[config.mk]
export PLATFORM = asap7
export DESIGN_NAME = vending_dispatch_ctrl
export DESIGN_NICKNAME = d
export VERILOG_FILES = /design/src/rtl/vending_pkg.sv /design/src/rtl/vm_sensor_sync.sv /design/src/rtl/vending_dispatch_ctrl.sv
export SDC_FILE = /design/constraint.sdc
export NUM_CORES = 1
export LEC_CHECK = 0
export CORE_MARGIN = 0.75
export CORE_UTILIZATION = 30
export CORNER = WC
export DETAILED_ROUTE_END_ITERATION = 6
export DONT_BUFFER_PORTS = 1
export PLACE_DENSITY = 0.49
export SETUP_SLACK_MARGIN = 10.0
export SLEW_MARGIN = 20
export SYNTH_ARGS = -nofsm -noshare
export SYNTH_HDL_FRONTEND = slang
export SYNTH_SLANG_ARGS = --single-unit
[constraint.sdc]
# times in ps, capacitances in fF
create_clock -name clock_in -period 487 [get_ports clock_in]
set_input_delay 0 -clock clock_in [delete_from_list [all_inputs] [get_ports clock_in]]
set_output_delay 0 -clock clock_in [all_outputs]
set_load 0.5 [all_outputs]
[src/rtl/vending_pkg.sv]
// Shared types and defaults for the vending dispatch controller.
// Holds the FSM state enum, parameter defaults and channel-width helper.
package vending_pkg;

  typedef enum logic [1:0] {
    IDLE,
    RUN,
    SETTLE,
    FAULT
  } state_t;

  localparam int MAX_TURNS_DEF = 9;
  localparam int TIMEOUT_DEF   = 50_000_000;

  function automatic int ch_w(input int n);
    return (n < 2) ? 1 : $clog2(n);
  endfunction

endpackage

[src/rtl/vm_sensor_sync.sv]
// Two-flop synchroniser plus rising-edge detect for a sensor vector.
// Ports: clk, rst (sync, active-high), async_in[W], sync[W] level, rise[W] pulse.
module vm_sensor_sync #(
  parameter int W = 1
) (
  input  logic         clk,
  input  logic         rst,
  input  logic [W-1:0] async_in,
  output logic [W-1:0] sync,
  output logic [W-1:0] rise
);

  logic [W-1:0] meta_q;
  logic [W-1:0] sync_q;
  logic [W-1:0] prev_q;

  always_ff @(posedge clk) begin
    if (rst) begin
      meta_q <= '0;
      sync_q <= '0;
      prev_q <= '0;
    end else begin
      meta_q <= async_in;
      sync_q <= meta_q;
      prev_q <= sync_q;
    end
  end

  assign sync = sync_q;
  assign rise = sync_q & ~prev_q;

endmodule

[src/rtl/vending_dispatch_ctrl.sv]
// Multi-channel motor dispatch: one relay at a time, turn count, jam fault.
// Ports: clock/reset, valid/ready request, sensors, relay, status, turns left.
module vending_dispatch_ctrl
  import vending_pkg::*;
#(
  parameter int N_CH        = 4,
  parameter int CNT_W       = 4,
  parameter int MAX_TURNS   = MAX_TURNS_DEF,
  parameter int TIMEOUT_CYC = TIMEOUT_DEF,
  parameter int CH_W        = ch_w(N_CH)
) (
  input  logic             clock_in,
  input  logic             reset_in,
  input  logic             req_valid_in,
  output logic             req_ready_out,
  input  logic [CH_W-1:0]  req_channel_in,
  input  logic [CNT_W-1:0] req_turns_in,
  input  logic [N_CH-1:0]  sensor1_in,
  input  logic [N_CH-1:0]  sensor2_in,
  input  logic             fault_clear_in,
  output logic [N_CH-1:0]  rele_out,
  output logic             busy_out,
  output logic             done_out,
  output logic             reject_out,
  output logic             fault_out,
  output logic [CH_W-1:0]  fault_channel_out,
  output logic [CNT_W-1:0] turns_left_out
);

  localparam int TMR_W = $clog2(TIMEOUT_CYC + 1);
  localparam logic [TMR_W-1:0] TMO_LAST = TMR_W'(TIMEOUT_CYC - 1);

  state_t           state;
  logic [CH_W-1:0]  ch_q;
  logic [TMR_W-1:0] timer;
  logic [N_CH-1:0]  s1_sync;
  logic [N_CH-1:0]  s1_rise;
  logic [N_CH-1:0]  s2_sync;
  logic [N_CH-1:0]  s2_rise;
  logic [N_CH-1:0]  one_hot;
  logic             bad_req;
  logic             unused_ok;

  vm_sensor_sync #(.W(N_CH)) u_sync1 (
    .clk      (clock_in),
    .rst      (reset_in),
    .async_in (sensor1_in),
    .sync     (s1_sync),
    .rise     (s1_rise)
  );

  vm_sensor_sync #(.W(N_CH)) u_sync2 (
    .clk      (clock_in),
    .rst      (reset_in),
    .async_in (sensor2_in),
    .sync     (s2_sync),
    .rise     (s2_rise)
  );

  assign unused_ok = ^{s1_sync, s2_rise};

  assign one_hot = N_CH'(1) << req_channel_in;
  assign bad_req = (req_turns_in == '0)
                || (int'(req_turns_in) > MAX_TURNS)
                || (int'(req_channel_in) >= N_CH);

  always_ff @(posedge clock_in) begin
    if (reset_in) begin
      state             <= IDLE;
      ch_q              <= '0;
      timer             <= '0;
      rele_out          <= '0;
      busy_out          <= 1'b0;
      done_out          <= 1'b0;
      reject_out        <= 1'b0;
      fault_out         <= 1'b0;
      fault_channel_out <= '0;
      turns_left_out    <= '0;
      req_ready_out     <= 1'b0;
    end else begin
      done_out   <= 1'b0;
      reject_out <= 1'b0;
      unique case (state)
        IDLE: begin
          req_ready_out <= 1'b1;
          if (req_valid_in && req_ready_out) begin
            if (bad_req) begin
              reject_out <= 1'b1;
            end else begin
              ch_q           <= req_channel_in;
              turns_left_out <= req_turns_in;
              timer          <= '0;
              rele_out       <= one_hot;
              busy_out       <= 1'b1;
              req_ready_out  <= 1'b0;
              state          <= RUN;
            end
          end
        end
        RUN: begin
          // A counted turn beats a timeout landing on the same cycle.
          if (s1_rise[ch_q]) begin
            timer <= '0;
            if (turns_left_out <= CNT_W'(1)) begin
              turns_left_out <= '0;
              rele_out       <= '0;
              state          <= SETTLE;
            end else begin
              turns_left_out <= turns_left_out - 1'b1;
            end
          end else if (timer == TMO_LAST) begin
            rele_out          <= '0;
            busy_out          <= 1'b0;
            fault_out         <= 1'b1;
            fault_channel_out <= ch_q;
            state             <= FAULT;
          end else begin
            timer <= timer + 1'b1;
          end
        end
        SETTLE: begin
          if (s2_sync[ch_q]) begin
            done_out      <= 1'b1;
            busy_out      <= 1'b0;
            req_ready_out <= 1'b1;
            state         <= IDLE;
          end else if (timer == TMO_LAST) begin
            busy_out          <= 1'b0;
            fault_out         <= 1'b1;
            fault_channel_out <= ch_q;
            state             <= FAULT;
          end else begin
            timer <= timer + 1'b1;
          end
        end
        FAULT: begin
          rele_out <= '0;
          if (fault_clear_in) begin
            fault_out      <= 1'b0;
            turns_left_out <= '0;
            req_ready_out  <= 1'b1;
            state          <= IDLE;
          end
        end
        default: state <= IDLE;
      endcase
    end
  end

endmodule

==> Word-level counts from Yosys, hierarchy flattened <==
Index checks and enable logic that the tools add are counted.
Widths: inputs -> output; s select.
{ "word_totals": {"register_bits": 65, "out_inout_bits": 15, "word_cells": 112} }
{ "op_classes": {"n_addsub": 2, "magnitude_cmp": 3, "n_eq_ne": 13, "shifts": 1, "mux": 51, "bitwise_logic": 6, "reduce_logical": 20} }
{ "ops": {"columns": ["operator", "count"], "rows": [
  ["$mux 26", 5],
  ["$pmux 26 s3", 1],
  ["$mux 4", 10],
  ["$add 26x1->26 const B", 1],
  ["$eq 26x26->1 const B", 1],
  ["$pmux 4 s3", 2],
  ["$mux 2", 10],
  ["$mux 1", 16],
  ["$reduce_and 4->1", 4],
  ["$ne 2x2->1 const B", 7],
  ["$reduce_bool 3->1", 4],
  ["$reduce_and 5->1", 2],
  ["$pmux 1 s3", 3],
  ["$reduce_and 3->1", 3],
  ["$pmux 2 s4", 1],
  ["$ne 3x3->1 const B", 2],
  ["$and 4x4->4", 1],
  ["$bmux 1 s2", 2],
  ["$eq 2x2->1 const B", 2],
  ["$gt 4x4->1 const B", 1],
  ["$le 4x1->1 const B", 1],
  ["$logic_not 4->1", 1],
  ["$not 1->1", 4],
  ["$not 4->4", 1],
  ["other kinds (11)", 11]
]} }

==> Depth between registers and ports, before layout <==
Gate-level depths: netlist (run 1).
{ "depth": {"depth_word": 6, "ltp_mapped": 10, "depth_no_buf": 6} }

==> By module <==
Synthesis (run 1) repeated with hierarchy kept, for this count alone.
{ "hier_totals": {"hier_cells": 404, "hier_area_um2": 51.803} }
{ "modules_own_cells": {"columns": ["module", "n_inst", "cells_per_inst", "area_each_um2"], "rows": [
  ["vending_dispatch_ctrl", 1, 336, 40.255],
  ["vm_sensor_sync", 2, 34, 5.774]
]} }

==> Worst setup path after synthesis (run 1) <==
No wires, ideal clock.
{ "synth_timing": {"path_kind": "register to register", "from": "register timer[11]", "to": "register timer[6]", "t_arrival_ps": 467.8, "required_time_ps": 479.1, "slack_ps": 11.3, "stages_incl_launch_ff": 9, "n_path_buf": 2, "synth_period_minus_slack_ps": 475.7, "cell_sequence": "DFFHQNx1 AND4x1 AND5x1 AND5x2 AO21x2 BUFx6f OAI21x1 OA211x2 BUFx6f"} }
{ "synth_via": {"elab_chain_len": 4, "elab_cells_between_ends": 5, "cone_classes": "eq/ne (1); mux (4)"} }
{ "synth_rtl": {"columns": ["item", "line_no", "text"], "rows": [
  ["start: declaration", "vending_dispatch_ctrl.sv:35", "logic [TMR_W-1:0] timer;"],
  ["start signal: assignment", "vending_dispatch_ctrl.sv:118", "timer <= timer + 1'b1;"],
  ["start signal: assignment", "vending_dispatch_ctrl.sv:133", "timer <= timer + 1'b1;"],
  ["$eq 26x26->1 *", "vending_dispatch_ctrl.sv:111, vending_dispatch_ctrl.sv:127", null],
  ["$mux 26 *", null, null],
  ["$mux 26, on equally long branches", null, null],
  ["$pmux 26 s3 *", null, null]
]} }
Every way passes the cells marked *; elsewhere a longest branch is shown, timed or not. The select of a mux whose other input is x is not followed.
A chain may end at the register's enable or synchronous reset.

==> Worst setup path in the final report (run 1) <==
{ "layout_timing": {"from": "register timer[8]", "to": "register rele_out[3]"} }
{ "layout_via": {"elab_chain_len": 3} }
{ "layout_rtl": {"columns": ["item", "line_no", "text"], "rows": [
  ["$eq 26x26->1", "vending_dispatch_ctrl.sv:111", "end else if (timer == TMO_LAST) begin"],
  ["$ne 3x3->1 (no source line)", null, null],
  ["$reduce_and 5->1 (no source line)", null, null],
  ["end signal: assignment", "vending_dispatch_ctrl.sv:93", "rele_out <= one_hot;"],
  ["end: declaration", "vending_dispatch_ctrl.sv:21", "output logic [N_CH-1:0] rele_out,"]
]} }
No other way between the ends.

==> run summary, run 1 <==
run status: completed
endpoint of the lowest-slack register-to-register path: rele_out[3]$_SDFFE_PP0P_
Critical Path Stages: 7
layout cell share with drive strength beyond 1: 42.3%
post-detailed-route count of antenna-violating nets: 0
half-perimeter wire length of the detailed placement result: 611 µm
number of diodes: 0
CTS HTree Levels: 3
proportion of power drawn by combinational gates: 11.4%
number of rows created at floorplan: 45
synthesized instance count: 356
total power divided by cell area: 4710 mW/mm²
post-layout util: 37.2%
Tot GR Track Use: 5.86%
worst hold stages: 5
share of power burned in the clock network: 39.6%
sequential power share: 49.1%
internal power contribution: 0.191 mW
highest net fanout along the worst path: 8
detailed-route wire length per cell: 1.64 µm
final cell count without fillers: 525
number of buffers and inverters on the critical path: 1
via count of the first global-routing pass: 3,238
area enclosed by the die boundary: 195 µm²
multi-input logic area: 23.4 µm²
static leakage: 697 nW
DRC viols: 0
starting density of the core: 30.9%
placed insts: 442
CTS tree: built
Final WS setup: 16.7 ps
relative max-transition margin: 58.5%
Worst Path Class, Setup: register to register
clock latency at the later pin of the worst-skew pair: 94 ps
Net count, final: 448
critical path capture point: rele_out[3]$_SDFFE_PP0P_
detailed-route via count: 3,250
wire length of the first global-routing pass: 1450 µm
start point of the critical path: timer[8]$_SDFFE_PP0P_
skew final: 6.57 ps
number of cells traversed by the worst register-to-register path: 7
setup slack, reg-to-reg: 17 ps
largest net degree at the start of global routing: 25
count of cell types in the netlist: 36
part of the cycle the worst path needs: 96.6%
highest achievable clock rate: 2130 MHz
count of fill cells added during filler insertion: 732
post-route setup TNS: 0 ps
critical-path cell with the highest stage delay: DFFHQNx1_ASAP7_75t_R
Layout area overhead: 20.5%
Die Ht: 14.0 µm
number of input and output port buffers inserted: 0
kind of end point of the critical path: register
number of maximum-capacitance violations: 0
Design Area, Final: 56.2 µm²
transition time at the pin with the least slew margin: 133 ps
synthesized flop and latch total: 65
DRC marker count from the first detailed-route iteration: 98
post-detailed-route via-to-cell ratio: 6.19
final count of hold timing violations: 0
Warnings, synthesis: 1
top flip-flop cell by instance count after synthesis: DFFHQNx1_ASAP7_75t_R
combined area of all synthesized cells: 46.6 µm²
Post-Synthesis Net Count: 374
startpoint of the worst register-to-register path: timer[8]$_SDFFE_PP0P_
Seq/Total Area, Yosys: 40.6%
total number of clock tree sinks: 65
post-CTS setup buffer count: 0
worst vdd ir: 0.00199 V
x dimension of the die: 14.0 µm
data arrival at the endpoint of the critical path: 563 ps
Floorplan Core Area: 151 µm²
max-slew violation total from the final report: 0
setup repair after global routing missed its margin: true
sequence of cells on the critical path: AND4x1 -> AND5x1 -> AND5x2 -> NOR3x1 -> OA21x2 -> OA21x2 -> BUFx2
wire length reported by the detailed router: 859 µm
Syn Area/Cell: 0.131 µm²
footprint of the flip-flops and latches: 19.0 µm²
class of the worst hold path: input pin to register
switching pwr: 0.0729 mW
cell area reported after detailed placement: 48.8 µm²
register clock-pin slew on the reported worst setup and hold paths: 39 ps
number of ports placed on the die boundary: 33
startpoint class of the critical path: register
total clock buffers created by CTS: 9
routability congestion estimate from global placement: 0.504
gate family responsible for the most delay along the worst path: simple AND/OR/NAND/NOR gates
critical path data required time: 579 ps
most common cell type on the critical path: OA21x2_ASAP7_75t_R
largest stage delay on the critical path: 99 ps
Post-Place Worst Slack: 0.0225 ps
net switching fraction of the power: 27.5%
library cell used as clock root buffer: BUFx4_ASAP7_75t_R
share of flip-flops with an asynchronous set or reset: 0%
drt pass-1 iters: 4
GRT Residual Overflow: 0
Final setup violation count: 0
min cycle time layout: 470 ps
Max clock buf depth: 2
[power groups by stage]
| stage | Clock (mW) | Combinational [mW] | Sequential, mW |
|---|---|---|---|
| finish | 0.105 | 0.0301 | 0.130 |
| global route | 0.111 | 0.0318 | 0.130 |
| CTS | 0.107 | 0.0301 | 0.130 |
| detailed placement | 0 | 0.0216 | 0.135 |
| global placement | 0 | 0.0216 | 0.135 |
| floorplan | 0 | 0.0211 | 0.135 |
[through the flow]
step           power (mW)  hold WS [ps]
6_report            0.265          8.31
2_1_floorplan       0.156          9.63
4_1_cts             0.267          3.66
3_3_place_gp        0.157         -6.22
5_1_grt             0.273         0.883
3_5_place_dp        0.157         -5.77
[worst min-delay path by stage]
stage	end	slack (ps)	startpoint
after floorplan	u_sync1.meta_q[0]$_SDFF_PP0_	10	sensor1_in[0]
after global placement	busy_out$_SDFFE_PP0P_	-6	reset_in
after detailed placement	rele_out[0]$_SDFFE_PP0P_	-6	reset_in
after CTS	u_sync2.meta_q[0]$_SDFF_PP0_	4	sensor2_in[0]
after global routing	u_sync2.meta_q[3]$_SDFF_PP0_	0.9	sensor2_in[3]
final	u_sync1.meta_q[2]$_SDFF_PP0_	8	sensor1_in[2]
[flip-flops by register name (all words and copies together) (netlist names), 2 cells and up]
register	count
state	2
u_sync1.sync	4
u_sync1.prev_q	4
u_sync1.meta_q	4
u_sync2.sync	4
rele_out	4
ch_q	2
u_sync2.meta_q	4
fault_channel_out	2
timer	26
turns_left_out	4
[cell type report]
cell class / count / share of cell area, %
Inverter: 40 / 3.17
Clock inverter: 6 / 1.95
Sequential cell: 65 / 33.8
Multi-Input combinational cell: 221 / 41.7
Timing Repair Buffer: 93 / 12.3
Clock buffer: 10 / 2.41
Tap cell: 90 / 4.67
[placed cells by master, fill, tap and decap left out, drive strengths merged, types with 10 or more instances in the layout]
| cell | synthesis | final |
|---|---|---|
| BUF | 30 | 103 |
| DFFHQN | 65 | 65 |
| INV | 40 | 44 |
| AND2 | 19 | 19 |
| OAI21 | 19 | 19 |
| NOR2 | 18 | 18 |
| AO21 | 18 | 18 |
| AND3 | 17 | 17 |
| OR3 | 17 | 17 |
| OR4 | 16 | 16 |
| OA211 | 15 | 15 |
| NAND2 | 14 | 14 |
| OR2 | 12 | 12 |
| OA21 | 10 | 10 |
[tightest hold or removal path, delay by kind of cell]
| family | cells | cell delay, ps |
|---|---|---|
| AND/OR/NAND/NOR | 1 | 27 |
| buffers and inverters | 4 | 101 |
[logic make-up (layout without fill, tap and decap cells)]
| kind of cell | after synthesis | in the layout | share of synthesized area [%] |
|---|---|---|---|
| AO/OA/AOI/OAI | 83 | 83 | 20.9 |
| XOR/XNOR | 7 | 7 | 2.41 |
| buffers and inverters | 70 | 149 | 9.13 |
| flip-flops | 65 | 65 | 40.6 |
| AND/OR/NAND/NOR | 131 | 131 | 26.9 |
[cells in the mapped netlist (10+ instances only)]
cell type | number | area share, %
OA211x2_ASAP7_75t_R | 15 | 3.8
OR4x1_ASAP7_75t_R | 14 | 3.1
OA21x2_ASAP7_75t_R | 10 | 2.2
OR3x1_ASAP7_75t_R | 16 | 3.0
AND3x1_ASAP7_75t_R | 17 | 3.2
NOR2x1_ASAP7_75t_R | 18 | 3.4
AND2x2_ASAP7_75t_R | 19 | 3.6
OR2x2_ASAP7_75t_R | 12 | 2.3
OAI21x1_ASAP7_75t_R | 19 | 4.8
AO21x1_ASAP7_75t_R | 16 | 3.0
BUFx2_ASAP7_75t_R | 21 | 3.3
NAND2x1_ASAP7_75t_R | 14 | 2.6
INVx1_ASAP7_75t_R | 39 | 3.7
DFFHQNx1_ASAP7_75t_R | 65 | 41
[layer usage]
layer	vias to the layer above	wire length, µm	GRT usage (%)
M1	1372	-	-
M2	1748	341	11.9
M3	103	444	12.3
M7	-	0	0
M6	0	0	0
M5	0	20	1.63
M4	27	52	2.48
[what timing repair did]
item                                    CTS  global route
hold endpoints to repair                 38             0
hold buffers                             67             0
gates resized for setup                   1             2
endpoints found under the setup margin    6             8
Power figures use the tool's default switching activity.
==> inputs of run 2 (changes only) <==
Settings changed: GPL_TIMING_DRIVEN set to 0.
==> run 2 against run 1 <==
Compared with the run above:
- clock-buffer cell count did not move
- highest routed layer unchanged
- register-to-register slack improved by 2 ps
- die area did not move
- first-iteration DRC count fell by 18%
==> run summary, run 2 (synthesis results as in run 1) <==
total clock buffers created by CTS: 9
Tot GR Track Use: 6.00%
area enclosed by the die boundary: 195 µm²
critical-path cell with the highest stage delay: DFFHQNx1_ASAP7_75t_R
number of maximum-capacitance violations: 0
CTS tree: built
relative max-transition margin: 64.2%
DRC marker count from the first detailed-route iteration: 80
startpoint of the worst register-to-register path: ch_q[0]$_SDFFE_PP0P_
library cell used as clock root buffer: BUFx4_ASAP7_75t_R
number of rows created at floorplan: 45
via count of the first global-routing pass: 3,235
critical path data required time: 561 ps
number of diodes: 0
multi-input logic area: 23.5 µm²
worst min-delay path startpoint: req_turns_in[2]
run status: completed
gate family responsible for the most delay along the worst path: simple AND/OR/NAND/NOR gates
count of fill cells added during filler insertion: 754
DRC viols: 0
routed wire length on M3: 464 µm
setup repair after global routing missed its margin: true
footprint of the flip-flops and latches: 19.0 µm²
post-detailed-route count of antenna-violating nets: 0
Floorplan Core Area: 151 µm²
number of input and output port buffers inserted: 0
total number of clock tree sinks: 65
start point of the critical path: ch_q[0]$_SDFFE_PP0P_
total power divided by cell area: 4550 mW/mm²
starting density of the core: 30.9%
transition time at the pin with the least slew margin: 115 ps
wire length of the first global-routing pass: 1470 µm
sequence of cells on the critical path: BUFx6f -> NAND2x1 -> OA211x2 -> OR3x2 -> BUFx4f -> AO21x1 -> XOR2x2 -> AND2x2
Final WS setup: 18.9 ps
worst vdd ir: 0.00191 V
flip-flop count of the largest register after layout: 26
Layout area overhead: 26.6%
leading cell types in the layout, fill and taps excluded: 101 x BUFx2_ASAP7_75t_R, 65 x DFFHQNx1_ASAP7_75t_R, 37 x INVx1_ASAP7_75t_R, 19 x AND2x2_ASAP7_75t_R, 19 x OAI21x1_ASAP7_75t_R
M4 layer wire length in the routed design: 54 µm
post-layout util: 39.1%
drt pass-1 iters: 2
layout cell share with drive strength beyond 1: 45.7%
Net count, final: 475
highest net fanout along the worst path: 10
final count of hold timing violations: 0
half-perimeter wire length of the detailed placement result: 618 µm
detailed-route wire length per cell: 1.65 µm
max-slew violation total from the final report: 0
wire length reported by the detailed router: 912 µm
register clock-pin slew on the reported worst setup and hold paths: 41 ps
Post-Place Worst Slack: -40.9 ps
CTS HTree Levels: 3
GRT Residual Overflow: 0
skew final: 7.09 ps
min cycle time layout: 468 ps
startpoint class of the critical path: register
DRT M2 WL: 366 µm
register containing the most flip-flops in the final layout: timer
x dimension of the die: 14.0 µm
Power Total: 0.269 mW
class of the worst hold path: input pin to register
static leakage: 782 nW
largest stage delay on the critical path: 94 ps
largest net degree at the start of global routing: 15
detailed-route via count: 3,402
post-detailed-route via-to-cell ratio: 6.16
number of ports placed on the die boundary: 33
Final setup violation count: 0
Worst Path Class, Setup: register to register
data arrival at the endpoint of the critical path: 542 ps
clock latency at the later pin of the worst-skew pair: 95 ps
Max clock buf depth: 2
Die Ht: 14.0 µm
number of buffers and inverters on the critical path: 2
routability congestion estimate from global placement: 0.509
leading cell type in the layout, fill and taps excluded: BUFx2_ASAP7_75t_R
kind of end point of the critical path: register
highest achievable clock rate: 2140 MHz
part of the cycle the worst path needs: 96.1%
## run 2: cell types whose count changed in the layout (fill, tap and decap cells not counted), moves of 2 or more
| cell | delta |
|---|---|
| BUFx6f_ASAP7_75t_R | +5 |
| BUFx4f_ASAP7_75t_R | +2 |
| BUFx3_ASAP7_75t_R | +9 |
| BUFx2_ASAP7_75t_R | +10 |
## run 2: path summary, 6_finish.rpt
| path | end | slack [ps] | depth (start not counted) |
|---|---|---|---|
| max reg2reg | timer[8]$_SDFFE_PP0P_ | 19 | 8 |
| min reg2reg | u_sync1.sync[3]$_SDFF_PP0_ | 68 | 1 |
| min | reject_out$_SDFF_PP0_ | 6 | 5 |
| max | timer[8]$_SDFFE_PP0P_ | 19 | 8 |
## run 2: layer usage
metal	vias up	part of all wire [%]	track usage, %
M1	1426	-	-
M2	1815	40	12.4
M3	125	51	12.4
M4	36	5.9	2.48
M5	0	2.9	1.82
M6	0	0	0
M7	-	0	0
## run 2: timing repair
action                     in CTS  in global routing
setup buffers                  12                  9
setup endpoints to repair      29                 11
resized for setup               9                  5
cloned                          0                  1
pin swaps                       2                  2
hold buffers                   67                  1
hold endpoints to repair       38                  1
## run 2: through the flow
stage / std cells / TNS, ps / area [µm²] / hold slack [ps]
6_report: 552 / 0 / 59.0 / 5.87
3_5_place_dp: 446 / -537 / 49.3 / 9.85
4_1_cts: 541 / 0 / 57.9 / 2.62
2_1_floorplan: 356 / 0 / 46.6 / 9.63
5_1_grt: 552 / 0 / 59.0 / 0.306
3_3_place_gp: 446 / -477 / 49.3 / 9.87
## run 2: layout make-up
type | count | share of cell area (%)
sequential | 65 | 32.1
buffer | 30 | 4.91
clock inverter | 6 | 1.85
tap | 90 | 4.45
clock buffer | 10 | 2.30
inverter | 40 | 3.04
timing repair buffer | 90 | 11.5
multi-input combinational | 221 | 39.9
## run 2: power breakdown
group / leakage [nW] / internal [mW] / total (mW) / switching [mW]
Combinational: 576 / 0.0175 / 0.0346 / 0.0166
Clock: 36.4 / 0.0495 / 0.105 / 0.0553
Sequential: 170 / 0.127 / 0.129 / 0.00198
Total: 782 / 0.194 / 0.269 / 0.0738
## run 2: worst min-delay path: stages
cell and delay [ps]:
BUFx2_ASAP7_75t_R 27, OAI21x1_ASAP7_75t_R 24, NAND2x1_ASAP7_75t_R 13, AND5x1_ASAP7_75t_R 33
BUFx2_ASAP7_75t_R 26
==> inputs of run 3 (changes only) <==
Settings changed: HOLD_SLACK_MARGIN set to 10.0.
==> run 3 against run 2 <==
Compared with the run above:
- clock skew up 0.17 ps
- routed wire length rose by 0.77%
- first-iteration DRC count down 25%
- hold slack improved by 12 ps
- sequential share of layout area is 0.50 points lower
==> run summary, run 3 (synthesis results as in run 1) <==
drt pass-1 iters: 3
internal power contribution: 0.195 mW
placed insts: 446
Worst Path Class, Setup: register to register
global route hottest layer: M3
CTS HTree Levels: 3
area enclosed by the die boundary: 195 µm²
M3 layer usage reported by global route: 12.6%
static leakage: 795 nW
part of the cycle the worst path needs: 96.0%
register containing the most flip-flops in the final layout: timer
Final setup violation count: 0
total power divided by cell area: 4510 mW/mm²
setup slack, reg-to-reg: 20 ps
flip-flop count of the largest register after layout: 26
clock latency at the later pin of the worst-skew pair: 95 ps
min cycle time layout: 467 ps
net switching fraction of the power: 27.5%
leading cell types in the layout, fill and taps excluded: 115 x BUFx2_ASAP7_75t_R, 65 x DFFHQNx1_ASAP7_75t_R, 37 x INVx1_ASAP7_75t_R, 19 x AND2x2_ASAP7_75t_R, 19 x OAI21x1_ASAP7_75t_R
worst hold stages: 5
via count of the first global-routing pass: 3,347
class of the worst hold path: input pin to register
max-slew violation total from the final report: 0
DRC marker count from the first detailed-route iteration: 60
skew final: 7.26 ps
highest net fanout along the worst path: 10
Floorplan Core Area: 151 µm²
Net count, final: 488
x dimension of the die: 14.0 µm
proportion of power drawn by combinational gates: 13.4%
library cell used as clock root buffer: BUFx4_ASAP7_75t_R
sequential power share: 47.8%
number of maximum-capacitance violations: 0
detailed-route wire length per cell: 1.63 µm
leading cell type in the layout, fill and taps excluded: BUFx2_ASAP7_75t_R
DRC viols: 0
Tot GR Track Use: 6.07%
worst vdd ir: 0.00194 V
number of input and output port buffers inserted: 0
total number of clock tree sinks: 65
wire length reported by the detailed router: 919 µm
share of power burned in the clock network: 38.8%
final count of hold timing violations: 0
number of diodes: 0
kind of end point of the critical path: register
relative max-transition margin: 64.4%
number of ports placed on the die boundary: 33
CTS tree: built
startpoint of the worst register-to-register path: ch_q[0]$_SDFFE_PP0P_
startpoint class of the critical path: register
total clock buffers created by CTS: 9
worst hold endpoint: turns_left_out[3]$_SDFFE_PP0P_
Die Ht: 14.0 µm
half-perimeter wire length of the detailed placement result: 618 µm
final cell count without fillers: 565
endpoint of the lowest-slack register-to-register path: timer[8]$_SDFFE_PP0P_
GRT Residual Overflow: 0
worst min-delay path startpoint: req_turns_in[3]
count of fill cells added during filler insertion: 743
setup repair after global routing missed its margin: true
transition time at the pin with the least slew margin: 114 ps
number of rows created at floorplan: 45
M4 global-route usage: 2.50%
post-detailed-route count of antenna-violating nets: 0
number of cells traversed by the worst register-to-register path: 8
run status: completed
data arrival at the endpoint of the critical path: 541 ps
routability congestion estimate from global placement: 0.509
switching pwr: 0.0744 mW
detailed-route via count: 3,467
Layout area overhead: 28.6%
cell area reported after detailed placement: 49.3 µm²
layout cell share with drive strength beyond 1: 47.2%
Max clock buf depth: 2
starting density of the core: 30.9%
post-detailed-route via-to-cell ratio: 6.14
highest achievable clock rate: 2140 MHz
critical path data required time: 561 ps
M2 track demand over resource in global routing: 12.5%
Design Area, Final: 60.0 µm²
largest net degree at the start of global routing: 15
wire length of the first global-routing pass: 1500 µm
register clock-pin slew on the reported worst setup and hold paths: 41 ps
[run 3: changes by cell type in the layout (fill, tap and decap cells not counted), sizes merged]
cell  change
BUF      +13
[run 3: power by group through the flow]
stage | Combinational (mW) | Clock [mW] | Sequential, mW
final | 0.0361 | 0.105 | 0.129
after global routing | 0.0380 | 0.111 | 0.130
after CTS | 0.0349 | 0.107 | 0.129
after detailed placement | 0.0240 | 0 | 0.135
after global placement | 0.0239 | 0 | 0.135
after floorplan | 0.0211 | 0 | 0.135
[run 3: repair_timing]
action	CTS	global route
pin swaps	2	2
endpoints found under the setup margin	29	10
setup buffers	12	8
endpoints found under the hold margin	42	0
gates resized for setup	9	5
cloned	0	1
hold buffers	82	0
[run 3: final cells by class]
cell class                 count  area, µm²  area share [%]
clock buffer                  10       1.36            2.26
sequential                    65       19.0            31.6
clock inverter                 6       1.09            1.82
timing repair buffer         103       7.70            12.8
multi-input combinational    221       23.5            39.3
tap                           90       2.62            4.38
buffer                        30       2.90            4.84
inverter                      40       1.79            2.99
[run 3: through the flow]
step / utilization (%) / power (mW) / hold WS (ps) / worst slack [ps] / TNS (ps)
after CTS: 39.1 / 0.271 / 10.0 / 13.1 / 0
final: 39.7 / 0.271 / 17.7 / 19.7 / 0
after floorplan: - / 0.156 / 9.63 / 11.3 / 0
after global placement: 32.6 / 0.159 / 9.87 / -38.0 / -477
after global routing: 39.7 / 0.279 / 10.4 / 7.01 / 0
after detailed placement: 32.6 / 0.159 / 9.85 / -40.9 / -537
[run 3: routing by layer]
layer	vias to the layer above	wire length, µm
M1	1452	-
M2	1872	366
M3	111	470
M4	32	56
M5	0	25
M6	0	0
M7	-	0
[run 3: critical path, cell delays in order (launching register included)]
cell                  delay, ps
DFFHQNx1_ASAP7_75t_R         94
BUFx6f_ASAP7_75t_R           37
NAND2x1_ASAP7_75t_R          13
OA211x2_ASAP7_75t_R          63
OR3x2_ASAP7_75t_R            69
BUFx4f_ASAP7_75t_R           45
AO21x1_ASAP7_75t_R           43
XOR2x2_ASAP7_75t_R           51
AND2x2_ASAP7_75t_R           28
[run 3: how the worst max path moves through the flow]
stage                     slack, ps                endpoint  cells after the start                   start
final                            20   timer[8]$_SDFFE_PP0P_                      8    ch_q[0]$_SDFFE_PP0P_
after global routing              7  timer[20]$_SDFFE_PP0P_                      8    ch_q[0]$_SDFFE_PP0P_
after CTS                        13  timer[15]$_SDFFE_PP0P_                     10    ch_q[0]$_SDFFE_PP0P_
after detailed placement        -41  timer[15]$_SDFFE_PP0P_                      9    ch_q[1]$_SDFFE_PP0P_
after global placement          -38  timer[15]$_SDFFE_PP0P_                      9    ch_q[1]$_SDFFE_PP0P_
after floorplan                  11   timer[6]$_SDFFE_PP0P_                      8  timer[11]$_SDFFE_PP0P_
